File: src/rtl/f2c_dma_writer.sv
// FPGA-to-CPU DMA writer.
// Takes packet flits and per-packet metadata from the F2C FIFOs and writes
// them as Avalon-MM bursts into the CPU packet ring. Bursts are capped at
// MAX_BURST flits and split where the ring wraps. After the data it can write
// an RX descriptor. TX completions are interleaved, and a packet that is ready
// waits behind at most TX_MAX_CONSEC of them.
//
// state  | meaning
// -------+---------------------------------------------------------------
// IDLE   | arbitrate between a TX completion and the next packet
// HEAD   | first flit of a burst (address/burstcount loaded), or drop a flit
// BODY   | remaining flits of the current burst
// DESC   | write the 64-byte RX descriptor for the finished packet
module f2c_dma_writer #(
    parameter int DATA_W        = 512,
    parameter int RB_AWIDTH     = 16,
    parameter int MAX_BURST     = 8,
    parameter int TX_MAX_CONSEC = 4
) (
    input  logic                   clk,
    input  logic                   rst,
    input  logic                   sw_reset,
    input  logic [DATA_W-1:0]      pkt_data,
    input  logic                   pkt_valid,
    output logic                   pkt_ready,
    input  logic                   meta_valid,
    output logic                   meta_ready,
    input  logic [15:0]            meta_size,
    input  logic [RB_AWIDTH-1:0]   meta_pkt_tail,
    input  logic [RB_AWIDTH-1:0]   meta_dsc_tail,
    input  logic [63:0]            meta_pkt_addr,
    input  logic [63:0]            meta_dsc_addr,
    input  logic [31:0]            meta_queue_id,
    input  logic                   meta_needs_dsc,
    input  logic                   meta_drop,
    input  logic                   txc_valid,
    output logic                   txc_ready,
    input  logic [63:0]            txc_dsc_addr,
    input  logic [63:0]            txc_xfer_addr,
    input  logic [31:0]            txc_length,
    input  logic [RB_AWIDTH:0]     pkt_rb_size,
    input  logic                   bas_waitrequest,
    output logic [63:0]            bas_address,
    output logic [DATA_W/8-1:0]    bas_byteenable,
    output logic                   bas_write,
    output logic [DATA_W-1:0]      bas_writedata,
    output logic [3:0]             bas_burstcount,
    output logic [31:0]            waitreq_cnt,
    output logic [31:0]            drop_flit_cnt
);

    localparam logic [1:0] S_IDLE = 2'd0;
    localparam logic [1:0] S_HEAD = 2'd1;
    localparam logic [1:0] S_BODY = 2'd2;
    localparam logic [1:0] S_DESC = 2'd3;

    localparam int CW = $clog2(TX_MAX_CONSEC + 1);
    localparam logic [CW-1:0] CONSEC_MAX = CW'(TX_MAX_CONSEC);

    logic [1:0]            state;
    logic [CW-1:0]         consec;
    logic [63:0]           pkt_addr_q;
    logic [63:0]           dsc_addr_q;
    logic [RB_AWIDTH-1:0]  dsc_tail_q;
    logic [31:0]           queue_id_q;
    logic                  needs_dsc_q;
    logic                  skip_q;
    logic [RB_AWIDTH-1:0]  tail_q;
    logic [15:0]           rem_q;
    logic [3:0]            left_q;

    logic                  srst;
    logic                  advance;
    logic                  take_txc;
    logic                  take_meta;
    logic                  take_flit;
    logic                  last_flit;
    logic [RB_AWIDTH-1:0]  ring_mask;
    logic [RB_AWIDTH-1:0]  tail_next;
    logic [RB_AWIDTH:0]    room;
    logic [3:0]            len;
    logic [DATA_W-1:0]     txc_word;
    logic [DATA_W-1:0]     desc_word;

    assign srst           = rst | sw_reset;
    assign advance        = ~bas_write | ~bas_waitrequest;
    assign bas_byteenable = '1;
    assign last_flit      = (rem_q == 16'd1);
    assign ring_mask      = pkt_rb_size[RB_AWIDTH-1:0] - RB_AWIDTH'(1);
    assign tail_next      = (tail_q + RB_AWIDTH'(1)) & ring_mask;
    assign room           = pkt_rb_size - {1'b0, tail_q};

    // Burst length: bounded by remaining flits, MAX_BURST and room before wrap.
    always_comb begin
        len = 4'(MAX_BURST);
        if (rem_q < 16'(len)) begin
            len = rem_q[3:0];
        end
        if (room < (RB_AWIDTH+1)'(len)) begin
            len = room[3:0];
        end
    end

    // Completion and descriptor beat layouts.
    always_comb begin
        txc_word                   = '0;
        txc_word[127:64]           = txc_xfer_addr;
        txc_word[159:128]          = txc_length;
        desc_word                  = '0;
        desc_word[0]               = 1'b1;
        desc_word[32 +: RB_AWIDTH] = tail_q;
        desc_word[95:64]           = queue_id_q;
    end

    // Pop decisions; arbitration only happens in IDLE, and nothing pops in reset.
    always_comb begin
        take_txc  = (state == S_IDLE) && advance && txc_valid &&
                    (!meta_valid || (consec < CONSEC_MAX));
        take_meta = (state == S_IDLE) && advance && !take_txc && meta_valid && pkt_valid;
        take_flit = ((state == S_HEAD) || (state == S_BODY)) && advance && pkt_valid;
        txc_ready  = take_txc  & ~srst;
        meta_ready = take_meta & ~srst;
        pkt_ready  = take_flit & ~srst;
    end

    // Main sequencer: Avalon master registers, ring tails and counters.
    always_ff @(posedge clk) begin
        if (srst) begin
            state          <= S_IDLE;
            consec         <= '0;
            pkt_addr_q     <= '0;
            dsc_addr_q     <= '0;
            dsc_tail_q     <= '0;
            queue_id_q     <= '0;
            needs_dsc_q    <= 1'b0;
            skip_q         <= 1'b0;
            tail_q         <= '0;
            rem_q          <= '0;
            left_q         <= '0;
            bas_write      <= 1'b0;
            bas_address    <= '0;
            bas_burstcount <= '0;
            bas_writedata  <= '0;
            waitreq_cnt    <= '0;
            drop_flit_cnt  <= '0;
        end else begin
            if (bas_write && bas_waitrequest) begin
                waitreq_cnt <= waitreq_cnt + 32'd1;
            end
            if (advance) begin
                bas_write <= 1'b0;
                case (state)
                    S_IDLE: begin
                        if (take_txc) begin
                            bas_write      <= 1'b1;
                            bas_address    <= txc_dsc_addr;
                            bas_burstcount <= 4'd1;
                            bas_writedata  <= txc_word;
                            if (consec != CONSEC_MAX) begin
                                consec <= consec + CW'(1);
                            end
                        end else if (take_meta) begin
                            pkt_addr_q  <= meta_pkt_addr;
                            dsc_addr_q  <= meta_dsc_addr;
                            dsc_tail_q  <= meta_dsc_tail;
                            queue_id_q  <= meta_queue_id;
                            needs_dsc_q <= meta_needs_dsc;
                            skip_q      <= meta_drop || (meta_pkt_addr == 64'd0) ||
                                           (meta_dsc_addr == 64'd0);
                            tail_q      <= meta_pkt_tail;
                            rem_q       <= meta_size;
                            consec      <= '0;
                            state       <= S_HEAD;
                        end
                    end
                    S_HEAD: begin
                        if (pkt_valid) begin
                            rem_q  <= rem_q - 16'd1;
                            tail_q <= tail_next;
                            if (skip_q) begin
                                drop_flit_cnt <= drop_flit_cnt + 32'd1;
                                if (last_flit) begin
                                    state <= S_IDLE;
                                end
                            end else begin
                                bas_write      <= 1'b1;
                                bas_address    <= pkt_addr_q + 64'({tail_q, 6'b0});
                                bas_burstcount <= len;
                                bas_writedata  <= pkt_data;
                                if (len != 4'd1) begin
                                    left_q <= len - 4'd1;
                                    state  <= S_BODY;
                                end else if (last_flit) begin
                                    state <= needs_dsc_q ? S_DESC : S_IDLE;
                                end
                            end
                        end
                    end
                    S_BODY: begin
                        if (pkt_valid) begin
                            bas_write     <= 1'b1;
                            bas_writedata <= pkt_data;
                            rem_q         <= rem_q - 16'd1;
                            tail_q        <= tail_next;
                            left_q        <= left_q - 4'd1;
                            if (left_q == 4'd1) begin
                                if (!last_flit) begin
                                    state <= S_HEAD;
                                end else begin
                                    state <= needs_dsc_q ? S_DESC : S_IDLE;
                                end
                            end
                        end
                    end
                    S_DESC: begin
                        bas_write      <= 1'b1;
                        bas_address    <= dsc_addr_q + 64'({dsc_tail_q, 6'b0});
                        bas_burstcount <= 4'd1;
                        bas_writedata  <= desc_word;
                        state          <= S_IDLE;
                    end
                    default: begin
                        state <= S_IDLE;
                    end
                endcase
            end
        end
    end

endmodule

File: config.mk
export PLATFORM = ihp-sg13g2
export DESIGN_NAME = f2c_dma_writer
export DESIGN_NICKNAME = d
export VERILOG_FILES = /design/src/rtl/f2c_dma_writer.sv
export SDC_FILE = /design/constraint.sdc
export NUM_CORES = 2
export LEC_CHECK = 0
export ABC_AREA = 1
export BUFFER_PORTS_ARGS = -buffer_cell sg13g2_buf_4
export CORE_AREA = 20 20 533 536
export DETAILED_ROUTE_END_ITERATION = 12
export DIE_AREA = 0 0 553 556
export MAX_ROUTING_LAYER = Metal4
export PLACE_DENSITY = 0.57
export SYNTH_ARGS = -nofsm -noshare
export SYNTH_HDL_FRONTEND = slang
export SYNTH_SLANG_ARGS = --single-unit
File: constraint.sdc
create_clock -name clk -period 2.63 [get_ports clk]
set_input_delay 0.263 -clock clk [delete_from_list [all_inputs] [get_ports clk]]
set_output_delay 0.263 -clock clk [all_outputs]
set_load 0.01 [all_outputs]
; After elaboration in Yosys (flattened, before gate mapping)
; Cells that the tools add are included.
[op_classes]
addsub = 11
order_cmp = 3
n_eq_ne = 19
muxes = 48
n_bitwise = 10
reduce_logical = 31
[op_table]
columns = cell, n
row1 = 2-to-1 mux 512 bit, 4
row2 = one-hot mux 512 bit (4 select lines), 1
row3 = 2-to-1 mux 64 bit, 3
row4 = one-hot mux 64 bit (3 select lines), 1
row5 = adder 64 x 22 -> 64 bit, 2
row6 = zero test 64 bit, 2
row7 = 2-to-1 mux 16 bit, 6
row8 = "adder 32 x 1 -> 32 bit, second input constant", 2
row9 = one-hot mux 16 bit (2 select lines), 2
row10 = 2-to-1 mux 4 bit, 9
row11 = "subtractor 16 x 1 -> 16 bit, second input constant", 2
row12 = 2-to-1 mux 2 bit, 11
row13 = less-than comparator 17 x 4 -> 1 bit, 1
row14 = subtractor 17 x 16 -> 17 bit, 1
row15 = "adder 16 x 1 -> 16 bit, second input constant", 1
row16 = AND 16 bit, 1
row17 = "equality test 16 x 1 -> 1 bit, second input constant", 1
row18 = "less-than comparator 16 x 4 -> 1 bit, second input constant", 1
row19 = AND reduction 5 bit, 3
row20 = "inequality test 2 bit, second input constant", 6
row21 = one-hot mux 4 bit (3 select lines), 1
row22 = AND reduction 4 bit, 3
row23 = logical AND 1 bit, 9
row24 = 2-to-1 mux 3 bit, 3
row25 = 25 further kinds, 46
[totals]
reg_bits = 864
out_inout_bits = 712
elab_cells = 139

; Longest topological paths before layout
[logic_depth]
ltp_word = 12
depth_mapped = 36
depth_no_buf = 36

; Worst setup path after synthesis
; OpenSTA, ideal clock, no wires.
[synth_timing]
path_type = input to register
start = input port bas_waitrequest
end = register waitreq_cnt[31]
arrival_ns = 2.602
required_time_ns = 2.507
slack_ns = -0.095
cell_stages = 34
path_cell_list = nand2_2 nor2b_2 nand2_1 nor2b_2 nand2_2 nor2b_2 nand2_1 nor2b_2 nand2_2 nor2b_2 nand2_1 nor2b_2 nand2_2 nor2b_2 nand2_1 nor2b_2 nand2_1 nor2b_2 nand2_1 nor2b_2 nand2_2 nor2b_2 nand2_1 nor2b_2 nand2_2 nor2b_2 nand2_1 nor2b_2 nand2_2 nor2b_2 nand2_2 nor2b_2 o21ai_1 a21oi_1
[synth_rtl]
columns = element, line_no
row1 = from (decl), 42  ; input logic bas_waitrequest,
row2 = to (signal assigned), 148  ; waitreq_cnt <= waitreq_cnt + 32'd1;
row3 = to (decl), 48  ; output logic [31:0] waitreq_cnt,

; Final worst setup path
[layout_timing]
start = register bas_write
end = register drop_flit_cnt[13]
[layout_between]
elab_chain_cells = 3
[layout_rtl]
columns = element, line_no
row1 = from (decl), 45  ; output logic bas_write,
row2 = from (signal assigned), 140  ; bas_write <= 1'b0;
row3 = from (signal assigned), 151  ; bas_write <= 1'b0;
row4 = from (signal assigned), 155  ; bas_write <= 1'b1;
row5 = NOT 1 bit, 86  ; assign advance = ~bas_write | ~bas_waitrequest;
row6 = bitwise OR 1 bit, 86
row7 = AND reduction 4 bit (no source line), n/a
row8 = to (signal assigned), 181  ; drop_flit_cnt <= drop_flit_cnt + 32'd1;
row9 = to (decl), 49  ; output logic [31:0] drop_flit_cnt
; No other way between the ends.
; A chain may end at the register's enable or synchronous reset.

==> report_table.html <==
<table>
<tr><th>Metric</th><th>Value</th></tr>
<tr><th colspan="2">Outcome</th></tr>
<tr><td>Outcome</td><td>finished, violations left</td></tr>
<tr><td>Violations in the final reports</td><td>fanout limit, setup timing</td></tr>
<tr><th colspan="2">Timing</th></tr>
<tr><td>Setup Skew</td><td>23.9 ps</td></tr>
<tr><td>Min cycle time layout</td><td>2870 ps</td></tr>
<tr><td>Portion of the clock cycle consumed by the worst path in the final layout</td><td>109%</td></tr>
<tr><td>Final TNS setup</td><td>-3650 ps</td></tr>
<tr><td>Pins over their fanout limit</td><td>1</td></tr>
<tr><td>Worst rel slew slack</td><td>78.7%</td></tr>
<tr><td>Total count of max-transition violations in the final report</td><td>0</td></tr>
<tr><td>Maximum achievable frequency</td><td>348 MHz</td></tr>
<tr><td>Worst Tran Pin Value</td><td>535 ps</td></tr>
<tr><td>Worst path setup slack after routing</td><td>-240 ps</td></tr>
<tr><td>Hold Fails Final Rpt</td><td>0</td></tr>
<tr><td>Final hold slack</td><td>78.7 ps</td></tr>
<tr><td>RSZ-0062 raised after global routing</td><td>yes</td></tr>
<tr><td>Final setup fails</td><td>34</td></tr>
<tr><th colspan="2">Routing</th></tr>
<tr><td>Sum of Metal4 wire segment lengths after detailed routing</td><td>18,000 um</td></tr>
<tr><td>Routed Wire Length</td><td>353,000 um</td></tr>
<tr><td>Routed length on Metal2</td><td>162,000 um</td></tr>
<tr><td>Avg Vias per Cell</td><td>5.66</td></tr>
<tr><td>Routed length on Metal3</td><td>172,000 um</td></tr>
<tr><td>Detailed router's first-iteration violation count</td><td>3,673</td></tr>
<tr><td>Antenna viol nets, final</td><td>0</td></tr>
<tr><td>Detail-routed net length per standard cell</td><td>40.3 um</td></tr>
<tr><td>TritonRoute pass-1 iters</td><td>5</td></tr>
<tr><td>Vias post-DR</td><td>49.5k</td></tr>
<tr><td>Number of design rule violations left after detail routing</td><td>0</td></tr>
<tr><th colspan="2">CTS</th></tr>
<tr><td>Maximum clock path buffer count</td><td>3</td></tr>
<tr><td>Clock Pin Slew Worst Setup and Hold Paths</td><td>30 ps</td></tr>
<tr><td>Master cell of the clock root buffer</td><td>sg13g2_buf_16</td></tr>
<tr><td>Source-to-sink clock delay at the later pin of the worst-skew pair</td><td>400 ps</td></tr>
<tr><td>CTS H-tree depth</td><td>4</td></tr>
<tr><td>CTS sink count</td><td>864</td></tr>
<tr><td>Clock tree from TritonCTS</td><td>built</td></tr>
<tr><td>TritonCTS Buffers</td><td>125</td></tr>
<tr><th colspan="2">Critical path</th></tr>
<tr><td>Master of the slowest instance on the critical path</td><td>sg13g2_dfrbpq_1</td></tr>
<tr><td>Class of the most critical setup path</td><td>register to register</td></tr>
<tr><td>Element type at the critical path end</td><td>register</td></tr>
<tr><td>Max Fanout on Critical Path</td><td>4</td></tr>
<tr><td>Cell repeated most along the worst path</td><td>sg13g2_buf_1</td></tr>
<tr><td>Worst Path Required</td><td>2880 ps</td></tr>
<tr><td>Reg-to-reg setup timing slack</td><td>-240 ps</td></tr>
<tr><td>Nature of the critical path startpoint</td><td>register</td></tr>
<tr><td>Largest stage delay on the critical path</td><td>180 ps</td></tr>
<tr><td>Destination of the worst register-to-register timing path</td><td>drop_flit_cnt[13]</td></tr>
<tr><td>Worst-case reg-to-reg path depth</td><td>36</td></tr>
<tr><td>Worst path arrival time</td><td>3120 ps</td></tr>
<tr><td>Startpoint of the worst register-to-register path</td><td>bas_write</td></tr>
<tr><th colspan="2">Place</th></tr>
<tr><td>HPWL after DPL</td><td>297,000 um</td></tr>
<tr><td>Placer Congestion</td><td>0.815</td></tr>
<tr><td>Pre-CTS worst setup slack</td><td>-192 ps</td></tr>
<tr><td>Number of I/O port buffers</td><td>1,553</td></tr>
<tr><th colspan="2">Synth</th></tr>
<tr><td>Area of the mapped netlist</td><td>0.0766 mm2</td></tr>
<tr><td>Count of unique library cells instantiated by Yosys</td><td>36</td></tr>
<tr><td>Most used standard cells in the synthesized netlist</td><td>sg13g2_dfrbpq_1, sg13g2_nand2_1, sg13g2_inv_1</td></tr>
<tr><td>Main flop type after synthesis</td><td>sg13g2_dfrbpq_1</td></tr>
<tr><td>Most used standard cell by instance count after synthesis</td><td>sg13g2_dfrbpq_1</td></tr>
<tr><td>Seq/Total Area, Yosys</td><td>55.2%</td></tr>
<tr><td>Total of flip-flops plus latches after synthesis</td><td>864</td></tr>
<tr><td>Synthesized instance count</td><td>5,023</td></tr>
<tr><td>Synthesis Warnings</td><td>1</td></tr>
<tr><td>Proportion of netlist area held by the largest area contributor</td><td>55.2%</td></tr>
<tr><td>Mean instance size in the synthesized netlist</td><td>15.3 um2</td></tr>
<tr><td>Cells taking the most area after synthesis</td><td>sg13g2_dfrbpq_1, sg13g2_nand2_1, sg13g2_a22oi_1</td></tr>
<tr><td>Dominant cell type by area after synthesis</td><td>sg13g2_dfrbpq_1</td></tr>
<tr><th colspan="2">Layout</th></tr>
<tr><td>Number of nets in the finished design</td><td>9,643</td></tr>
<tr><td>Fraction of final layout cells sized beyond drive strength 1</td><td>23.1%</td></tr>
<tr><td>Area growth syn-to-layout</td><td>65.2%</td></tr>
<tr><td>Finished Core Util</td><td>48.4%</td></tr>
<tr><th colspan="2">Power and ir drop</th></tr>
<tr><td>Leak</td><td>9.47 uW</td></tr>
<tr><td>Power Density</td><td>288 mW/mm2</td></tr>
<tr><td>Overall Power</td><td>36,500 uW</td></tr>
<tr><td>Worst voltage drop across the vdd grid</td><td>9.58 mV</td></tr>
<tr><th colspan="2">Min path</th></tr>
<tr><td>Hold path cells</td><td>3</td></tr>
<tr><td>Class of the tightest hold or removal check</td><td>input pin to register</td></tr>
<tr><td>Launch point of the worst hold path</td><td>pkt_data[298]</td></tr>
<tr><td>End of the worst hold path</td><td>bas_writedata[298]</td></tr>
<tr><th colspan="2">Global routing</th></tr>
<tr><td>Largest net degree at the start of global routing</td><td>17</td></tr>
<tr><td>Number of global-route vias before repair</td><td>49.8k</td></tr>
<tr><td>Initial antenna violation count</td><td>20</td></tr>
<tr><td>Global-route wire length before repair</td><td>470,000 um</td></tr>
<tr><td>Global-route usage over all layers</td><td>19.5%</td></tr>
<tr><td>Residual overflow from global routing</td><td>0</td></tr>
<tr><th colspan="2">Floorplan</th></tr>
<tr><td>Core Region</td><td>0.262 mm2</td></tr>
<tr><td>Tapcells inserted</td><td>0</td></tr>
<tr><td>Die area</td><td>0.307 mm2</td></tr>
<tr><td>Initial core utilization</td><td>29.3%</td></tr>
<tr><td>Top-level I/O count</td><td>1,618</td></tr>
<tr><td>Width of the die</td><td>553 um</td></tr>
<tr><td>Die H</td><td>556 um</td></tr>
<tr><td>Number of cell rows</td><td>135</td></tr>
<tr><th colspan="2">Flow run</th></tr>
<tr><td>Maximum capacitance violations</td><td>0</td></tr>
</table>
==> cell usage in the layout (no fill, tap or decap), drive strengths merged <==
cell type / instances
nand3b: 9
or2: 3
a21o: 14
nor3: 121
nand2: 870
or4: 1
xnor2: 27
and3: 4
nand3: 89
dfrbpq: 864
or3: 1
tiehi: 928
nor2b: 62
antennanp: 6
inv: 776
nor2: 296
nand4: 22
dlygate4sd3: 626
a22oi: 493
nor4: 48
a221oi: 87
nand2b: 31
xor2: 17
and2: 10
a21oi: 324
buf: 2584
o21ai: 432
==> power by group <==
group / total (uW) / switching, uW / internal (uW)
combinational: 5800 / 3080 / 2720
clock: 11300 / 4220 / 7120
sequential: 19400 / 395 / 19000
==> cells by family (layout without fill, tap and decap cells) <==
| family | Yosys count | count (layout) | synth area share [%] |
|---|---|---|---|
| AO/OA/AOI/OAI | 1350 | 1350 | 17.8 |
| XOR/XNOR | 44 | 44 | 0.833 |
| buffers and inverters | 1197 | 3986 | 9.73 |
| flip-flops | 864 | 864 | 55.2 |
| other | 1 | 934 | 0.00947 |
| AND/OR/NAND/NOR | 1567 | 1567 | 16.4 |
==> cell type report <==
class                           instances  area [um2]
Antenna cell                            6        32.7
Inverter                              776        4280
Sequential cell                       864       42300
Fill cell                           15064      135000
Timing Repair Buffer                 3081       39900
Clock buffer                          129        5850
Multi-Input combinational cell       2961       27400
Tie cell                              928        6740
==> critical path: cells and delay by family (launching register included) <==
| kind | cells | cell delay [ps] |
|---|---|---|
| and+or+nand+nor | 16 | 1180 |
| DFF | 1 | 180 |
| buffers and inverters | 20 | 1400 |
==> worst max-delay path by stage <==
| stage | from | endpoint | slack, ps |
|---|---|---|---|
| final | bas_write | drop_flit_cnt[13] | -240 |
| after global routing | bas_write | drop_flit_cnt[13] | -530 |
| after CTS | pkt_addr_q[7] | bas_address[43] | -60 |
| after detailed placement | bas_waitrequest | drop_flit_cnt[31] | -190 |
| after global placement | bas_waitrequest | drop_flit_cnt[31] | -190 |
| after floorplan | bas_waitrequest | drop_flit_cnt[31] | -70 |
==> through the flow <==
| step | area [um2] | std cells |
|---|---|---|
| global placement | 108000 | 7773 |
| finish | 127000 | 8745 |
| global route | 127000 | 8744 |
| detailed placement | 108000 | 7774 |
| floorplan | 83400 | 5950 |
| CTS | 126000 | 8714 |
==> routing by layer <==
| layer | share of wire, % | global-route usage (%) | vias to the layer above |
|---|---|---|---|
| Metal2 | 46 | 31.7 | 23733 |
| Metal1 | - | - | 23831 |
| Metal5 | 0 | - | - |
| Metal3 | 49 | 24.9 | 1906 |
| Metal4 | 5.1 | 0.679 | 0 |
==> registers in the layout, summed over array words and instances, names as in the netlist <==
register        count
drop_flit_cnt      32
dsc_tail_q         16
queue_id_q         32
needs_dsc_q         1
state               2
skip_q              1
bas_write           1
bas_address        64
rem_q              16
dsc_addr_q         64
waitreq_cnt        32
bas_burstcount      4
left_q              4
tail_q             16
bas_writedata     512
pkt_addr_q         64
consec              3
==> what timing repair did <==
item / CTS / global route
gates cloned: 0 / 0
hold endpoints to repair: 558 / 19
setup buffers: 206 / 110
pin swaps: 21 / 92
endpoints found under the setup margin: 29 / 118
gates resized for setup: 35 / 175
hold buffers: 605 / 21
Note: power is estimated with default switching activity, not from simulation.
